==> config.mk <==
export PLATFORM = ihp-sg13g2
export DESIGN_NAME = switch_input_port
export DESIGN_NICKNAME = d
export VERILOG_FILES = /design/src/rtl/switch_input_pkg.sv /design/src/rtl/sync_fifo.sv /design/src/rtl/switch_input_port.sv
export SDC_FILE = /design/constraint.sdc
export NUM_CORES = 1
export LEC_CHECK = 0
export BUFFER_PORTS_ARGS = -buffer_cell sg13g2_buf_4
export CAP_MARGIN = 15
export CORE_ASPECT_RATIO = 1.25
export CORE_MARGIN = 24
export CORE_UTILIZATION = 45
export DETAILED_ROUTE_END_ITERATION = 10
export PLACE_DENSITY_LB_ADDON = 0.15
export SLEW_MARGIN = 20
export SYNTH_ARGS = -nofsm -noshare
export SYNTH_HDL_FRONTEND = slang
export SYNTH_SLANG_ARGS = --single-unit
==> constraint.sdc <==
create_clock -name clock -period 1.2 [get_ports clock]
set_input_delay 0.12 -clock clock [delete_from_list [all_inputs] [get_ports clock]]
set_output_delay 0.12 -clock clock [all_outputs]
set_load 0.02 [all_outputs]
==> src/rtl/switch_input_pkg.sv <==
// Shared sizing defaults and autorepeat timing for the switch input port.
// Latency/backpressure: none (constants and a pointer-width helper only).
package switch_input_pkg;
  localparam int DATA_W_DEF = 16;
  localparam int DEPTH_DEF  = 4;

  localparam logic [15:0] REPEAT_DELAY = 16'd50000;
  localparam logic [15:0] REPEAT_RATE  = 16'd10000;

  function automatic int ptr_w(input int depth);
    return (depth > 1) ? $clog2(depth) : 1;
  endfunction
endpackage

==> src/rtl/sync_fifo.sv <==
// Show-ahead FIFO: rdata is the head straight from storage; writes land one clock after push.
// Push when full is ignored unless a pop happens the same cycle; pop when empty is ignored.
module sync_fifo
  import switch_input_pkg::*;
#(
  parameter int DATA_W = DATA_W_DEF,
  parameter int DEPTH  = DEPTH_DEF
) (
  input  logic                  clock,
  input  logic                  reset,
  input  logic                  push,
  input  logic                  pop,
  input  logic [DATA_W-1:0]     wdata,
  output logic [DATA_W-1:0]     rdata,
  output logic [ptr_w(DEPTH):0] count,
  output logic                  full,
  output logic                  empty
);
  localparam int PW = ptr_w(DEPTH);

  logic [DATA_W-1:0] mem [DEPTH];
  logic [PW-1:0]     wr_ptr;
  logic [PW-1:0]     rd_ptr;
  logic              do_push;
  logic              do_pop;

  assign empty   = (count == '0);
  assign full    = (count == (PW+1)'(DEPTH));
  assign do_pop  = pop & ~empty;
  // A full FIFO still accepts a word when the head leaves in the same cycle.
  assign do_push = push & (~full | do_pop);
  assign rdata   = mem[rd_ptr];

  always_ff @(posedge clock or negedge reset) begin
    if (!reset) begin
      for (int i = 0; i < DEPTH; i++) mem[i] <= '0;
      wr_ptr <= '0;
      rd_ptr <= '0;
      count  <= '0;
    end else begin
      if (do_push) begin
        mem[wr_ptr] <= wdata;
        wr_ptr      <= wr_ptr + PW'(1);
      end
      if (do_pop) rd_ptr <= rd_ptr + PW'(1);
      case ({do_push, do_pop})
        2'b10:   count <= count + (PW+1)'(1);
        2'b01:   count <= count - (PW+1)'(1);
        default: count <= count;
      endcase
    end
  end
endmodule

==> src/rtl/switch_input_port.sv <==
// IN-instruction responder: synchronized enter press captures switches into a FIFO; DB_out rise to data_valid is SYNC_STAGES+1 clocks.
// Stalls the CPU via hlt_req while empty; drops presses when full (sticky overflow). SWITCH_INPUT_PORT_AUTOREPEAT_EN adds hold-to-repeat.
module switch_input_port
  import switch_input_pkg::*;
#(
  parameter int DATA_W      = DATA_W_DEF,
  parameter int DEPTH       = DEPTH_DEF,
  parameter int SYNC_STAGES = 2
) (
  input  logic                  clock,
  input  logic                  reset,
  input  logic [DATA_W-1:0]     switches,
  input  logic                  DB_out,
  input  logic                  cu_inSignal,
  output logic [DATA_W-1:0]     in_data,
  output logic                  data_valid,
  output logic                  hlt_req,
  output logic                  full,
  output logic                  overflow,
  output logic [ptr_w(DEPTH):0] count
);
  logic [SYNC_STAGES-1:0] btn_sync_q;
  logic [DATA_W-1:0]      sw_sync_q [SYNC_STAGES];
  logic                   btn_sync;
  logic                   btn_prev;
  logic                   btn_rise;
  logic                   repeat_push;
  logic                   push;
  logic                   pop;
  logic                   empty;

  assign btn_sync = btn_sync_q[SYNC_STAGES-1];
  assign btn_rise = btn_sync & ~btn_prev;
  assign push     = btn_rise | repeat_push;
  assign pop      = cu_inSignal & data_valid;

  always_ff @(posedge clock or negedge reset) begin
    if (!reset) begin
      btn_sync_q <= '0;
      for (int i = 0; i < SYNC_STAGES; i++) sw_sync_q[i] <= '0;
      btn_prev   <= 1'b0;
    end else begin
      btn_sync_q   <= {btn_sync_q[SYNC_STAGES-2:0], DB_out};
      sw_sync_q[0] <= switches;
      for (int i = 1; i < SYNC_STAGES; i++) sw_sync_q[i] <= sw_sync_q[i-1];
      btn_prev     <= btn_sync;
    end
  end

`ifdef SWITCH_INPUT_PORT_AUTOREPEAT_EN
  logic [15:0] hold_cnt;

  // After the first repeat, rewind so the next hit on REPEAT_DELAY is REPEAT_RATE clocks later.
  always_ff @(posedge clock or negedge reset) begin
    if (!reset) begin
      hold_cnt <= '0;
    end else if (!btn_sync) begin
      hold_cnt <= '0;
    end else if (hold_cnt == REPEAT_DELAY) begin
      hold_cnt <= REPEAT_DELAY - REPEAT_RATE + 16'd1;
    end else begin
      hold_cnt <= hold_cnt + 16'd1;
    end
  end

  assign repeat_push = btn_sync & (hold_cnt == REPEAT_DELAY);
`else
  assign repeat_push = 1'b0;
`endif

  always_ff @(posedge clock or negedge reset) begin
    if (!reset) begin
      overflow <= 1'b0;
    end else if (push & full & ~pop) begin
      overflow <= 1'b1;
    end
  end

  sync_fifo #(
    .DATA_W (DATA_W),
    .DEPTH  (DEPTH)
  ) u_fifo (
    .clock (clock),
    .reset (reset),
    .push  (push),
    .pop   (pop),
    .wdata (sw_sync_q[SYNC_STAGES-1]),
    .rdata (in_data),
    .count (count),
    .full  (full),
    .empty (empty)
  );

  assign data_valid = ~empty;
  assign hlt_req    = cu_inSignal & ~data_valid;
endmodule

# Yosys cells after proc, flatten, opt, wreduce, memory -nomap -nowiden
# Cells that the tools add are included.
# Widths: inputs -> output; s select.
# word_totals
regBits	107
input_bits	20
out_inout_bits	23
wordCells	46
# op_classes
addsub	4
magnitude_cmp	3
eq_ne	3
muxes	7
n_bitwise	14
reduce_logical	3
# ops
cell	n
$bwmux 64	1
$mux 16	3
$bmux 16 s2	1
$demux 16 s2	1
$and 1x1->1	7
$ge 3x3->1 const B	2
$not 2->3	2
$pmux 3 s2	1
$add 2x1->2 const B	2
$not 1->1	4
$add 3x1->3 const B	1
$eq 3x3->1 const B	1
$logic_not 3->1	1
$lt 3x1->1 const B	1
$sub 3x1->3 const B	1
$eq 2x1->1 const B	1
$eq 2x2->1 const B	1
$reduce_bool 2->1	1
$logic_and 1x1->1	1
$or 1x1->1	1

# Longest topological paths before layout
# Gate-level depths: netlist of run 1.
# depth
ltp_word	8
depth_mapped	7
ltp_nobuf	4

# By module
# Synthesis of run 1 repeated with hierarchy kept, for this count alone.
# unflattened
cells_unflattened	245
area_unflattened_um2	7722.0
# modules_own_cells
mod	instances	cells_each	area_per_inst_um2	seq_area_each_um2
sync_fifo	1	202	5894.9	3478.2
switch_input_port	1	43	1827.1	1763.6

# Worst setup path before layout of run 1
# No wires, ideal clock.
# synth_path
kind	reg-to-reg
startpoint	reg u_fifo.count[0]
endpoint	reg u_fifo.mem[10] in the netlist's numbering
setup_ns	0.122
t_arrival_ns	0.975
required_time_ns	1.078
slack_ns	0.103
stages_incl_launch_ff	7
path_buffers	2
synth_period_minus_slack_ns	1.097
path_cell_list	dfrbpq_1 nor2_2 nand3_1 nand4_1 buf_8 buf_8 mux2_1
# synth_via
elab_chain_cells	6
elab_cells_between_ends	8
cone_classes	1 x eq/ne; 6 x bitwise; 1 x reduce/logical
# synth_rtl
element	line	text
start, declared	sync_fifo.sv:15	output logic [ptr_w(DEPTH):0] count,
start signal, assigned	sync_fifo.sv:47	2'b10: count <= count + (PW+1)'(1);
start signal, assigned	sync_fifo.sv:48	2'b01: count <= count - (PW+1)'(1);
start signal, assigned	sync_fifo.sv:49	default: count <= count;
$logic_not 3->1	sync_fifo.sv:27	assign empty = (count == '0);
$not 1->1	sync_fifo.sv:29, switch_input_port.sv:94	
$and 1x1->1	switch_input_port.sv:35	assign pop = cu_inSignal & data_valid;
$and 1x1->1	sync_fifo.sv:29	assign do_pop = pop & ~empty;
$or 1x1->1 *	sync_fifo.sv:31	assign do_push = push & (~full | do_pop);
$and 1x1->1 *	sync_fifo.sv:31	
end signal, assigned by index	sync_fifo.sv:42	mem[wr_ptr] <= wdata;
end, declared	sync_fifo.sv:21	logic [DATA_W-1:0] mem [DEPTH];
# Mark *: on every way between the ends. The rest lies on a longest branch, timed or not.
# A chain may end at the register's enable or synchronous reset.

# Worst setup path after layout of run 1
# layout_path
startpoint	reg u_fifo.rd_ptr[1]
endpoint	out in_data[4]
# layout_via
elab_chain_cells	4
# layout_rtl
element	line	text
start, declared	sync_fifo.sv:23	logic [PW-1:0] rd_ptr;
start signal, assigned	sync_fifo.sv:45	if (do_pop) rd_ptr <= rd_ptr + PW'(1);
$not 2->3 (implied by the code)	sync_fifo.sv:32	assign rdata = mem[rd_ptr];
$bmux 16 s2	sync_fifo.sv:32	
$mux 16 (implied by the code) (2 in a row)	sync_fifo.sv:32	
end, declared	switch_input_port.sv:15	output logic [DATA_W-1:0] in_data,
# No other way between the ends. The select of a mux whose other input is x is not followed.

==> out/results.ini, run 1 <==
[placed_design]
place_congestion = 0.464
port-buffer-count = 42
dp_hpwl_mm = 8.06
dpl_worst_slack_ns = 0.0531

[power]
p_total_mw = 13.1
seqPwrFrac_pct = 52.6
p_int_mw = 10.5
p_comb_share_pct = 24.6
clock_power_share_pct = 22.8
swShare_pct = 19.7
power_switching_mw = 2.57
p_leak_nw = 541
p_per_area_nw_per_um2 = 1350
vdd_drop_max_mv = 18.8

[finish]
nNetsFinal = 373
nFillCells = 789
num_antenna_cells = 0
synthToLayoutAreaGrowth_pct = 24.1
fin_util_pct = 57.4
drive_above_1_share_pct = 26.7

[timing]
setup_tns_ns = 0
fin_skew_ns = 0.00385
final-max-slew-violation-count = 0
finalCriticalPeriod_ns = 1.15
relSlewSlack_pct = 90.9
drv_fanout = 1
fmax_mhz = 873
post-route-period-util_pct = 95.5
setup_violations = 0
worst_slew_pin_slew_ns = 0.229
setup_slack_ns = 0.0540
rsz0062_at_grt = yes
whs_ns = 0.0421
hold_viol = 0

[grt]
grt.total_usage_pct = 4.91
overflow = 0
antenna_found_initial = 0
grt_max_degree = 17
grt_pass1_wl_mm = 17.3
grt_pass1_vias = 2570

[run]
maxCapViolations = 0

[die]
die_y_um = 195
tapCellCount = 0
die_area_um2 = 32300
fp-row-count = 38
die_w_um = 166
ios = 43
start_util_pct = 46.2
core_area_um2 = 16800

[clocking]
cts_tree = done
clkTransAtPathRegs_ns = 0.03
cts_max_level = 4
clock_latency_ns = 0.30
clock_path_buffers = 2
cts_root_buf = buf_8
cts_buffers = 17
clock_sinks = 107

[setup_path]
crit_path_start_kind = register
arrival_ns = 1.03
path_max_fanout = 8
crit_required_ns = 1.08
endpoint_kind = output port
worstSetupPathType = reg2out

[synth]
synthTopCellsByArea = dfrbpq_1 (67%), mux2_1 (12%), mux4_1 (7.8%), mux2_2 (3.3%), buf_8 (2.1%)
ys_ff_latch = 107
synth_area_um2 = 7770
seq_area_frac_synth_pct = 67.4
yosysWarnings = 1
synth_area_leader_cell = dfrbpq_1
synth_cell_types = 28
synthCells = 243
synth_top_area_share_pct = 67.4
syn_area_per_cell_um2 = 32.0
synth_nets = 263

[routing]
via_count = 2240
final_antenna_net_count = 0
drc = 0
totalWireLength_mm = 11.1
dr_wl_metal3_mm = 5.12
firstDrtPassIters = 4
drt_iter0_markers = 76
routedWlPerCell_um = 31.2
metal4_length_um = 25
dr.max_layer_used = Metal4
routedLengthmetal2_mm = 5.96
vias_per_cell = 6.29

[hold_path]
hp-class = in2reg

[run_status]
status = complete, but fails checks
violations = fanout limit

[cells by family (layout without fill, tap and decap cells)]
logic type                Yosys count  in the layout  share of synthesized area [%]
muxes                              81             81                           23.3
buffers and inverters              17            130                           4.06
and+or+nand+nor                    24             24                           3.15
DFF                               107            107                           67.4
xor gates and xnor gates            5              5                          0.933
AOI/OAI and AO/OA                   9              9                           1.12
[per-stage QoR]
step           std cells  cell area, um2
2_1_floorplan        243            7770
3_3_place_gp         314            8510
3_5_place_dp         314            8510
4_1_cts              353            9580
5_1_grt              356            9650
6_report             356            9650
[final cells by class]
cell class	instances	area, um2	share of cell area [%]
repair buffers	104	1380	14.3
flip-flops and latches	107	5240	54.3
multi-input cells	119	2220	23.0
clock buffers	17	749	7.76
inverters	4	27.2	0.282
clock inverters	5	27.2	0.282
[synthesized netlist by cell type, drive strengths merged]
master,instances
a21o,1
a21oi,4
a22oi,1
and2,1
and4,4
buf,13
dfrbpq,107
inv,4
mux2,65
mux4,16
nand2,2
nand2b,3
nand3,3
nand3b,1
nand4,2
nor2,5
nor2b,2
nor3,1
o21ai,3
xnor2,5
[final timing paths]
| path | startpoint | end | slack [ns] | depth (start not counted) |
|---|---|---|---|---|
| worst min register to register | sw_sync_q[28] | sw_sync_q[12] | 0.19 | 0 |
| worst max-delay path | u_fifo.rd_ptr[1] | in_data[4] | 0.05 | 3 |
| min in group asynchronous | reset | u_fifo.mem[29] | 0.16 | 2 |
| worst min-delay path | cu_inSignal | u_fifo.rd_ptr[0] | 0.04 | 3 |
| worst max register to register | u_fifo.count[0] | u_fifo.mem[49] | 0.06 | 6 |
| max in group asynchronous | reset | sw_sync_q[15] | 0.73 | 3 |
[routing by layer]
metal / vias up / GRT usage (%)
Metal5: - / 0
Metal1: 1209 / -
Metal4: 0 / 0
Metal2: 1025 / 11.5
Metal3: 6 / 8.42
[power groups by stage]
| stage | logic, mW | clock network [mW] | registers, mW |
|---|---|---|---|
| 3_3_place_gp | 3.17 | 0 | 6.89 |
| 3_5_place_dp | 3.19 | 0 | 6.90 |
| 6_report | 3.22 | 2.97 | 6.87 |
| 2_1_floorplan | 2.14 | 0 | 6.75 |
| 5_1_grt | 3.46 | 3.15 | 6.98 |
| 4_1_cts | 3.25 | 3.03 | 6.88 |
[repair_timing]
action,4_1_cts,5_1_grt
setup endpoints to repair,16,50
setup buffers,0,3
pin swaps,0,2
hold buffers,17,0
endpoints found under the hold margin,17,0
resized for setup,4,5
[sequential cells by signal, indices dropped and copies added, names as in the netlist]
register / cells
u_fifo.mem: 64
sw_sync_q: 32
u_fifo.count: 3
btn_sync_q: 2
u_fifo.rd_ptr: 2
u_fifo.wr_ptr: 2
btn_prev: 1
overflow: 1
[critical path: stages, from the launching register on]
cell	delay, ns
dfrbpq_1	0.27
buf_4	0.19
mux4_1	0.17
buf_4	0.10
[layout by cell type (no fill, tap or decap)]
cell	n
a21o_1	1
a21oi_1	4
a22oi_1	1
and2_1	1
and4_1	2
and4_2	2
buf_1	29
buf_16	18
buf_2	7
buf_4	46
buf_8	4
dfrbpq_1	106
dfrbpq_2	1
dlygate4sd3_1	17
inv_1	8
inv_4	1
mux2_1	52
mux2_2	13
mux4_1	16
nand2_1	2
nand2b_1	2
nand2b_2	1
nand3_1	3
nand3b_1	1
nand4_1	2
nor2_1	4
nor2_2	1
nor2b_1	1
nor2b_2	1
nor3_1	1
o21ai_1	3
xnor2_1	5
Note: power is estimated with default switching activity, not from simulation.
==> run 2, diff against run 1 <==
- clock period: 1.2 -> 1.5 ns (I/O delays scaled with it)
==> run 2 against run 1 <==
Compared with the run above:
- the flow still finishes with violations (fanout limit)
- combinational power shrank 24%
- global-route usage is essentially flat
- largest power group unchanged
- first-iteration DRC count fell by 32%
- worst hold slack better by 0.028 ns
- critical path type unchanged
- via count is 1.4% lower
- die area is the same
- non-clock buffer count shrank 7
- total power is 21% lower
- final area down 2.0%
==> out/results.ini, run 2 (synthesized netlist as in run 1, its figures left out) <==
[grt]
overflow = 0  ; unchanged
grt_pass1_wl_mm = 17.5  ; was 17.3 mm
antenna_found_initial = 0  ; unchanged
grt.total_usage_pct = 4.86  ; was 4.91%
grt_pass1_vias = 2608  ; was 2,570
grt_max_degree = 17  ; unchanged

[power]
p_leak_nw = 548  ; was 541 nW
p_per_area_nw_per_um2 = 1100  ; was 1350 nW/um2
p_total_mw = 10.4  ; was 13.1 mW
vdd_drop_max_mv = 20.7  ; was 18.8 mV

[setup_path]
cpPeakStageDelay_ns = 0.30  ; was 0.27 ns
arrival_ns = 1.16  ; was 1.03 ns
path_buf_inv = 2  ; unchanged
path_max_fanout = 8  ; unchanged
timing.rr.end = u_fifo.mem[8]  ; was u_fifo.mem[49]
worstSetupPathType = reg2out  ; unchanged
r2r_slack_ns = 0.22  ; was 0.06 ns
crit_chain = buf_2, mux4_1, buf_4  ; was buf_4, mux4_1, buf_4
endpoint_kind = output port  ; unchanged
crit_required_ns = 1.35  ; was 1.08 ns
r2r-start = u_fifo.count[0]  ; unchanged
crit_path_start_kind = register  ; unchanged
cp_top_family = flip-flops  ; was buffers and inverters
reg2regPathDepth = 5  ; was 6
cp_slowest_cell = dfrbpq_2  ; was dfrbpq_1

[die]
die_area_um2 = 32300  ; unchanged
fp-row-count = 38  ; unchanged
die_w_um = 166  ; unchanged
core_area_um2 = 16800  ; unchanged
ios = 43  ; unchanged
start_util_pct = 46.2  ; unchanged
tapCellCount = 0  ; unchanged
die_y_um = 195  ; unchanged

[finish]
nNetsFinal = 366  ; was 373
num_antenna_cells = 0  ; unchanged
final_cell_mix = dfrbpq_1 (106), mux2_1 (52), buf_4 (44)  ; was dfrbpq_1 (106), mux2_1 (52), buf_4 (46)
nFillCells = 809  ; was 789
synthToLayoutAreaGrowth_pct = 21.6  ; was 24.1%
reg.largest.list = u_fifo.mem x64, sw_sync_q x32, u_fifo.count x3  ; unchanged
largest_register_ffs = 64  ; unchanged
drive_above_1_share_pct = 24.9  ; was 26.7%
top_register = u_fifo.mem  ; unchanged
final_common_cell = dfrbpq_1  ; unchanged
finalInstanceArea_um2 = 9450  ; was 9650 um2

[timing]
fin_skew_ns = 0.00426  ; was 0.00385 ns
setup_violations = 0  ; unchanged
drv_fanout = 1  ; unchanged
rsz0062_at_grt = no  ; was yes
setup_slack_ns = 0.193  ; was 0.0540 ns
fmax_mhz = 765
final-max-slew-violation-count = 0  ; unchanged
setup_tns_ns = 0  ; unchanged
finalCriticalPeriod_ns = 1.31
worst_slew_pin_slew_ns = 0.466  ; was 0.229 ns
relSlewSlack_pct = 81.4  ; was 90.9%
post-route-period-util_pct = 87.1
hold_viol = 0  ; unchanged

[placed_design]
dpl_cell_area_um2 = 8400  ; was 8510 um2
port-buffer-count = 42  ; unchanged
dp_hpwl_mm = 7.94  ; was 8.06 mm
dpl_worst_slack_ns = 0.146  ; was 0.0531 ns
place_congestion = 0.464  ; unchanged

[clocking]
cts_tree = done  ; unchanged
clock_path_buffers = 2  ; unchanged
cts_max_level = 4  ; unchanged
clock_latency_ns = 0.30  ; about the same
clock_sinks = 107  ; unchanged
cts_buffers = 17  ; unchanged
post-cts-setup-buffers = 0  ; unchanged
clkTransAtPathRegs_ns = 0.03  ; about the same
cts_root_buf = buf_8  ; unchanged

[routing]
firstDrtPassIters = 4  ; unchanged
final_antenna_net_count = 0  ; unchanged
totalWireLength_mm = 11.0  ; was 11.1 mm
drc = 0  ; unchanged
routedWlPerCell_um = 31.4  ; was 31.2 um
via_count = 2208  ; was 2,240
vias_per_cell = 6.33  ; was 6.29
drt_iter0_markers = 52  ; was 76

[hold_path]
hp-class = in2async  ; was in2reg

[run_status]
violations = fanout limit  ; unchanged
status = complete, but fails checks  ; unchanged

[run]
maxCapViolations = 0  ; unchanged

[run 2: changes by cell type in the layout (fill, tap and decap cells not counted), sizes merged]
cell,before,now
buf,104,97
[run 2: worst register-to-register path: cells and delay by family, from the launching register on]
family,cells,stage delay [ns]
muxes,1,0.15
buffers and inverters,1,0.23
DFF,1,0.19
and+or+nand+nor,3,0.58
[run 2: power breakdown]
group / switching, mW / internal [mW]
logic: 0.880 / 1.56
clock network: 0.792 / 1.61
registers: 0.378 / 5.14
total: 2.05 / 8.31
[run 2: per-stage QoR]
stage	hold slack, ns	util [%]	std cells
final	0.0702	56.2	349
after global routing	0.0546	56.2	349
after CTS	0.0582	56.2	349
after detailed placement	0.184	49.9	310
after global placement	0.184	49.9	310
after floorplan	0.182	-	243
[run 2: area by class of cell]
| class | count | area (um2) | area share (%) |
|---|---|---|---|
| sequential | 107 | 5240 | 55.5 |
| multi-input combinational | 119 | 2220 | 23.5 |
| timing repair buffer | 97 | 1190 | 12.6 |
| clock buffer | 17 | 749 | 7.93 |
| clock inverter | 5 | 27.2 | 0.288 |
| inverter | 4 | 27.2 | 0.288 |
[run 2: what timing repair did]
action / 4_1_cts / 5_1_grt
endpoints found under the hold margin: 17 / 0
hold buffers: 17 / 0
endpoints found under the setup margin: 1 / 0
gates resized for setup: 1 / 0
[run 2: worst max path at each step]
stage | from | to | slack [ns] | cells after the start
5_1_grt | u_fifo.count[0] | u_fifo.mem[8] | 0.06 | 5
6_report | u_fifo.rd_ptr[0] | in_data[2] | 0.19 | 3
3_3_place_gp | cu_inSignal | u_fifo.mem[8] | 0.16 | 6
4_1_cts | u_fifo.rd_ptr[0] | in_data[3] | 0.15 | 3
2_1_floorplan | u_fifo.count[0] | u_fifo.mem[0] | 0.40 | 6
3_5_place_dp | cu_inSignal | u_fifo.mem[9] | 0.15 | 6
[run 2: per-layer routing]
metal	wire [um]	GRT usage (%)
Metal2	5850	11.4
Metal3	5100	8.31
Metal4	18	0
Metal5	0	0
==> run 3, diff against run 2 <==
- RECOVER_POWER: default -> 25
==> run 3 against run 2 <==
Compared with the run above:
- the flow still finishes with violations (fanout limit)
- sequential share of layout area rose by 0.053 points
- critical path depth did not move
- cell count unchanged
- worst hold slack better by 0.0034 ns
- total power about the same
- combinational power about the same
- utilization fell by 0.054 points
- global-route usage is the same
- non-clock buffer count unchanged
- clock skew about the same
- final area about the same
- worst setup slack better by 0.00076 ns
==> out/results.ini, run 3 (synthesized netlist as in run 1, its figures left out) <==
[clocking]
clock_latency_ns = 0.30  ; about the same
cts_tree = done  ; unchanged
cts_root_buf = buf_8  ; unchanged
clock_path_buffers = 2  ; unchanged
cts_buffers = 17  ; unchanged
clock_sinks = 107  ; unchanged
clkTransAtPathRegs_ns = 0.03  ; about the same
cts_max_level = 4  ; unchanged
post-cts-setup-buffers = 0  ; unchanged

[finish]
top_register = u_fifo.mem  ; unchanged
seq_area_um2 = 5240  ; unchanged
num_antenna_cells = 0  ; unchanged
final_common_cell = dfrbpq_1  ; unchanged
drive_above_1_share_pct = 21.2  ; was 24.9%
fin_cells = 349  ; unchanged
reg.largest.list = u_fifo.mem x64, sw_sync_q x32, u_fifo.count x3  ; unchanged
largest_register_ffs = 64  ; unchanged
synthToLayoutAreaGrowth_pct = 21.5  ; was 21.6%
nNetsFinal = 366  ; unchanged
multi_input_area_um2 = 2220  ; unchanged
nFillCells = 810  ; was 809
final_cell_mix = dfrbpq_1 (106), mux2_1 (52), buf_4 (32)  ; was dfrbpq_1 (106), mux2_1 (52), buf_4 (44)

[routing]
drc = 0  ; unchanged
totalWireLength_mm = 11.0  ; about the same
dr_wl_metal3_mm = 5.14  ; was 5.10 mm
vias_per_cell = 6.34  ; was 6.33
drt_iter0_markers = 44  ; was 52
firstDrtPassIters = 4  ; unchanged
metal4_length_um = 18  ; unchanged
final_antenna_net_count = 0  ; unchanged
routedWlPerCell_um = 31.6  ; was 31.4 um
routedLengthmetal2_mm = 5.86  ; was 5.85 mm
via_count = 2213  ; was 2,208

[setup_path]
cpPeakStageDelay_ns = 0.30  ; about the same
crit_end = in_data[2]  ; unchanged
reg2regPathDepth = 5  ; unchanged
endpoint_kind = output port  ; unchanged
timing.rr.end = u_fifo.mem[8]  ; unchanged
arrival_ns = 1.16  ; about the same
cp_slowest_cell = dfrbpq_2  ; unchanged
crit_path_start_kind = register  ; unchanged
r2r-start = u_fifo.count[0]  ; unchanged
cp_top_family = flip-flops  ; unchanged
path_max_fanout = 8  ; unchanged
crit_cells = 3  ; unchanged
crit_required_ns = 1.35  ; about the same
crit_chain = buf_2, mux4_1, buf_4  ; unchanged
r2r_slack_ns = 0.22  ; about the same
path_buf_inv = 2  ; unchanged
crit_start = u_fifo.rd_ptr[0]  ; unchanged
worstSetupPathType = reg2out  ; unchanged

[timing]
setup_tns_ns = 0  ; unchanged
finalCriticalPeriod_ns = 1.31  ; about the same
fin_skew_ns = 0.00427  ; was 0.00426 ns
relSlewSlack_pct = 81.4  ; about the same
hold_viol = 0  ; unchanged
rsz0062_at_grt = no  ; unchanged
final-max-slew-violation-count = 0  ; unchanged
worst_slew_pin_slew_ns = 0.466  ; about the same
setup_violations = 0  ; unchanged
whs_ns = 0.0737  ; was 0.0702 ns
fmax_mhz = 766  ; was 765 MHz
post-route-period-util_pct = 87.1  ; about the same
drv_fanout = 1  ; unchanged

[grt]
use_metal2_pct = 11.4  ; unchanged
use_metal3_pct = 8.31  ; unchanged
grt_pass1_wl_mm = 17.5  ; unchanged
grt.total_usage_pct = 4.86  ; unchanged
overflow = 0  ; unchanged
globalRoutemetal4Util_pct = 0  ; unchanged
top_usage_layer = Metal2  ; unchanged
antenna_found_initial = 0  ; unchanged
grt_max_degree = 17  ; unchanged
grt_pass1_vias = 2608  ; unchanged

[run_status]
violations = fanout limit  ; unchanged
status = complete, but fails checks  ; unchanged

[power]
p_total_mw = 10.4  ; about the same
vdd_drop_max_mv = 20.7  ; about the same
p_per_area_nw_per_um2 = 1100  ; about the same
p_leak_nw = 546  ; was 548 nW

[die]
die_w_um = 166  ; unchanged
start_util_pct = 46.2  ; unchanged
core_area_um2 = 16800  ; unchanged
die_area_um2 = 32300  ; unchanged
ios = 43  ; unchanged
die_y_um = 195  ; unchanged
fp-row-count = 38  ; unchanged
tapCellCount = 0  ; unchanged

[placed_design]
dpl.cell_count = 310  ; unchanged
port-buffer-count = 42  ; unchanged
place_congestion = 0.464  ; unchanged
dp_hpwl_mm = 7.94  ; unchanged

[run]
maxCapViolations = 0  ; unchanged

[hold_path]
hp-class = in2reg  ; was in2async

## run 3: cell types whose count changed in the layout (fill, tap and decap cells not counted)
| cell | delta |
|---|---|
| buf_4 | -12 |
| dlygate4sd2_1 | +11 |
| buf_1 | +2 |
| buf_2 | -1 |
## run 3: cell type report
cell class | instances | area share, %
clock buffers | 17 | 7.93
multi-input cells | 119 | 23.5
inverters | 4 | 0.288
repair buffers | 97 | 12.5
flip-flops and latches | 107 | 55.5
clock inverters | 5 | 0.288
## run 3: repair_timing
action	CTS	global route
setup endpoints to repair	1	0
hold endpoints to repair	17	0
resized for setup	1	0
hold buffers	17	0
## run 3: worst register-to-register path, stage by stage, from the launching register on
cell and delay, ns:
dfrbpq_1 0.19, nor2_2 0.05, nand3_1 0.10, nand4_1 0.43, buf_2 0.23, mux2_1 0.15
## run 3: through the flow
step / setup WS, ns / cell area [um2] / util, %
after floorplan: 0.403 / 7770 / -
after global placement: 0.163 / 8400 / 49.9
after detailed placement: 0.146 / 8400 / 49.9
after CTS: 0.150 / 9450 / 56.2
after global routing: 0.0617 / 9450 / 56.1
final: 0.194 / 9450 / 56.1
## run 3: worst min-delay path by stage
stage             startpoint               end  slack (ns)  cells past startpoint
2_1_floorplan         DB_out     btn_sync_q[0]        0.18                      0
6_report         cu_inSignal  u_fifo.rd_ptr[0]        0.07                      3
5_1_grt          cu_inSignal  u_fifo.rd_ptr[0]        0.05                      3
3_3_place_gp   sw_sync_q[26]     sw_sync_q[10]        0.18                      0
3_5_place_dp   sw_sync_q[16]      sw_sync_q[0]        0.18                      0
4_1_cts                reset     btn_sync_q[1]        0.06                      1
## run 3: per-layer routing
layer,vias to the layer above,share of wire (%)
Metal2,1017,53
Metal5,-,0
Metal4,0,0.16
Metal1,1192,-
Metal3,4,47
## run 3: power by group
group	switching (mW)	internal (mW)	total, mW
Sequential	0.377	5.14	5.52
Clock	0.792	1.61	2.40
Combinational	0.880	1.56	2.44
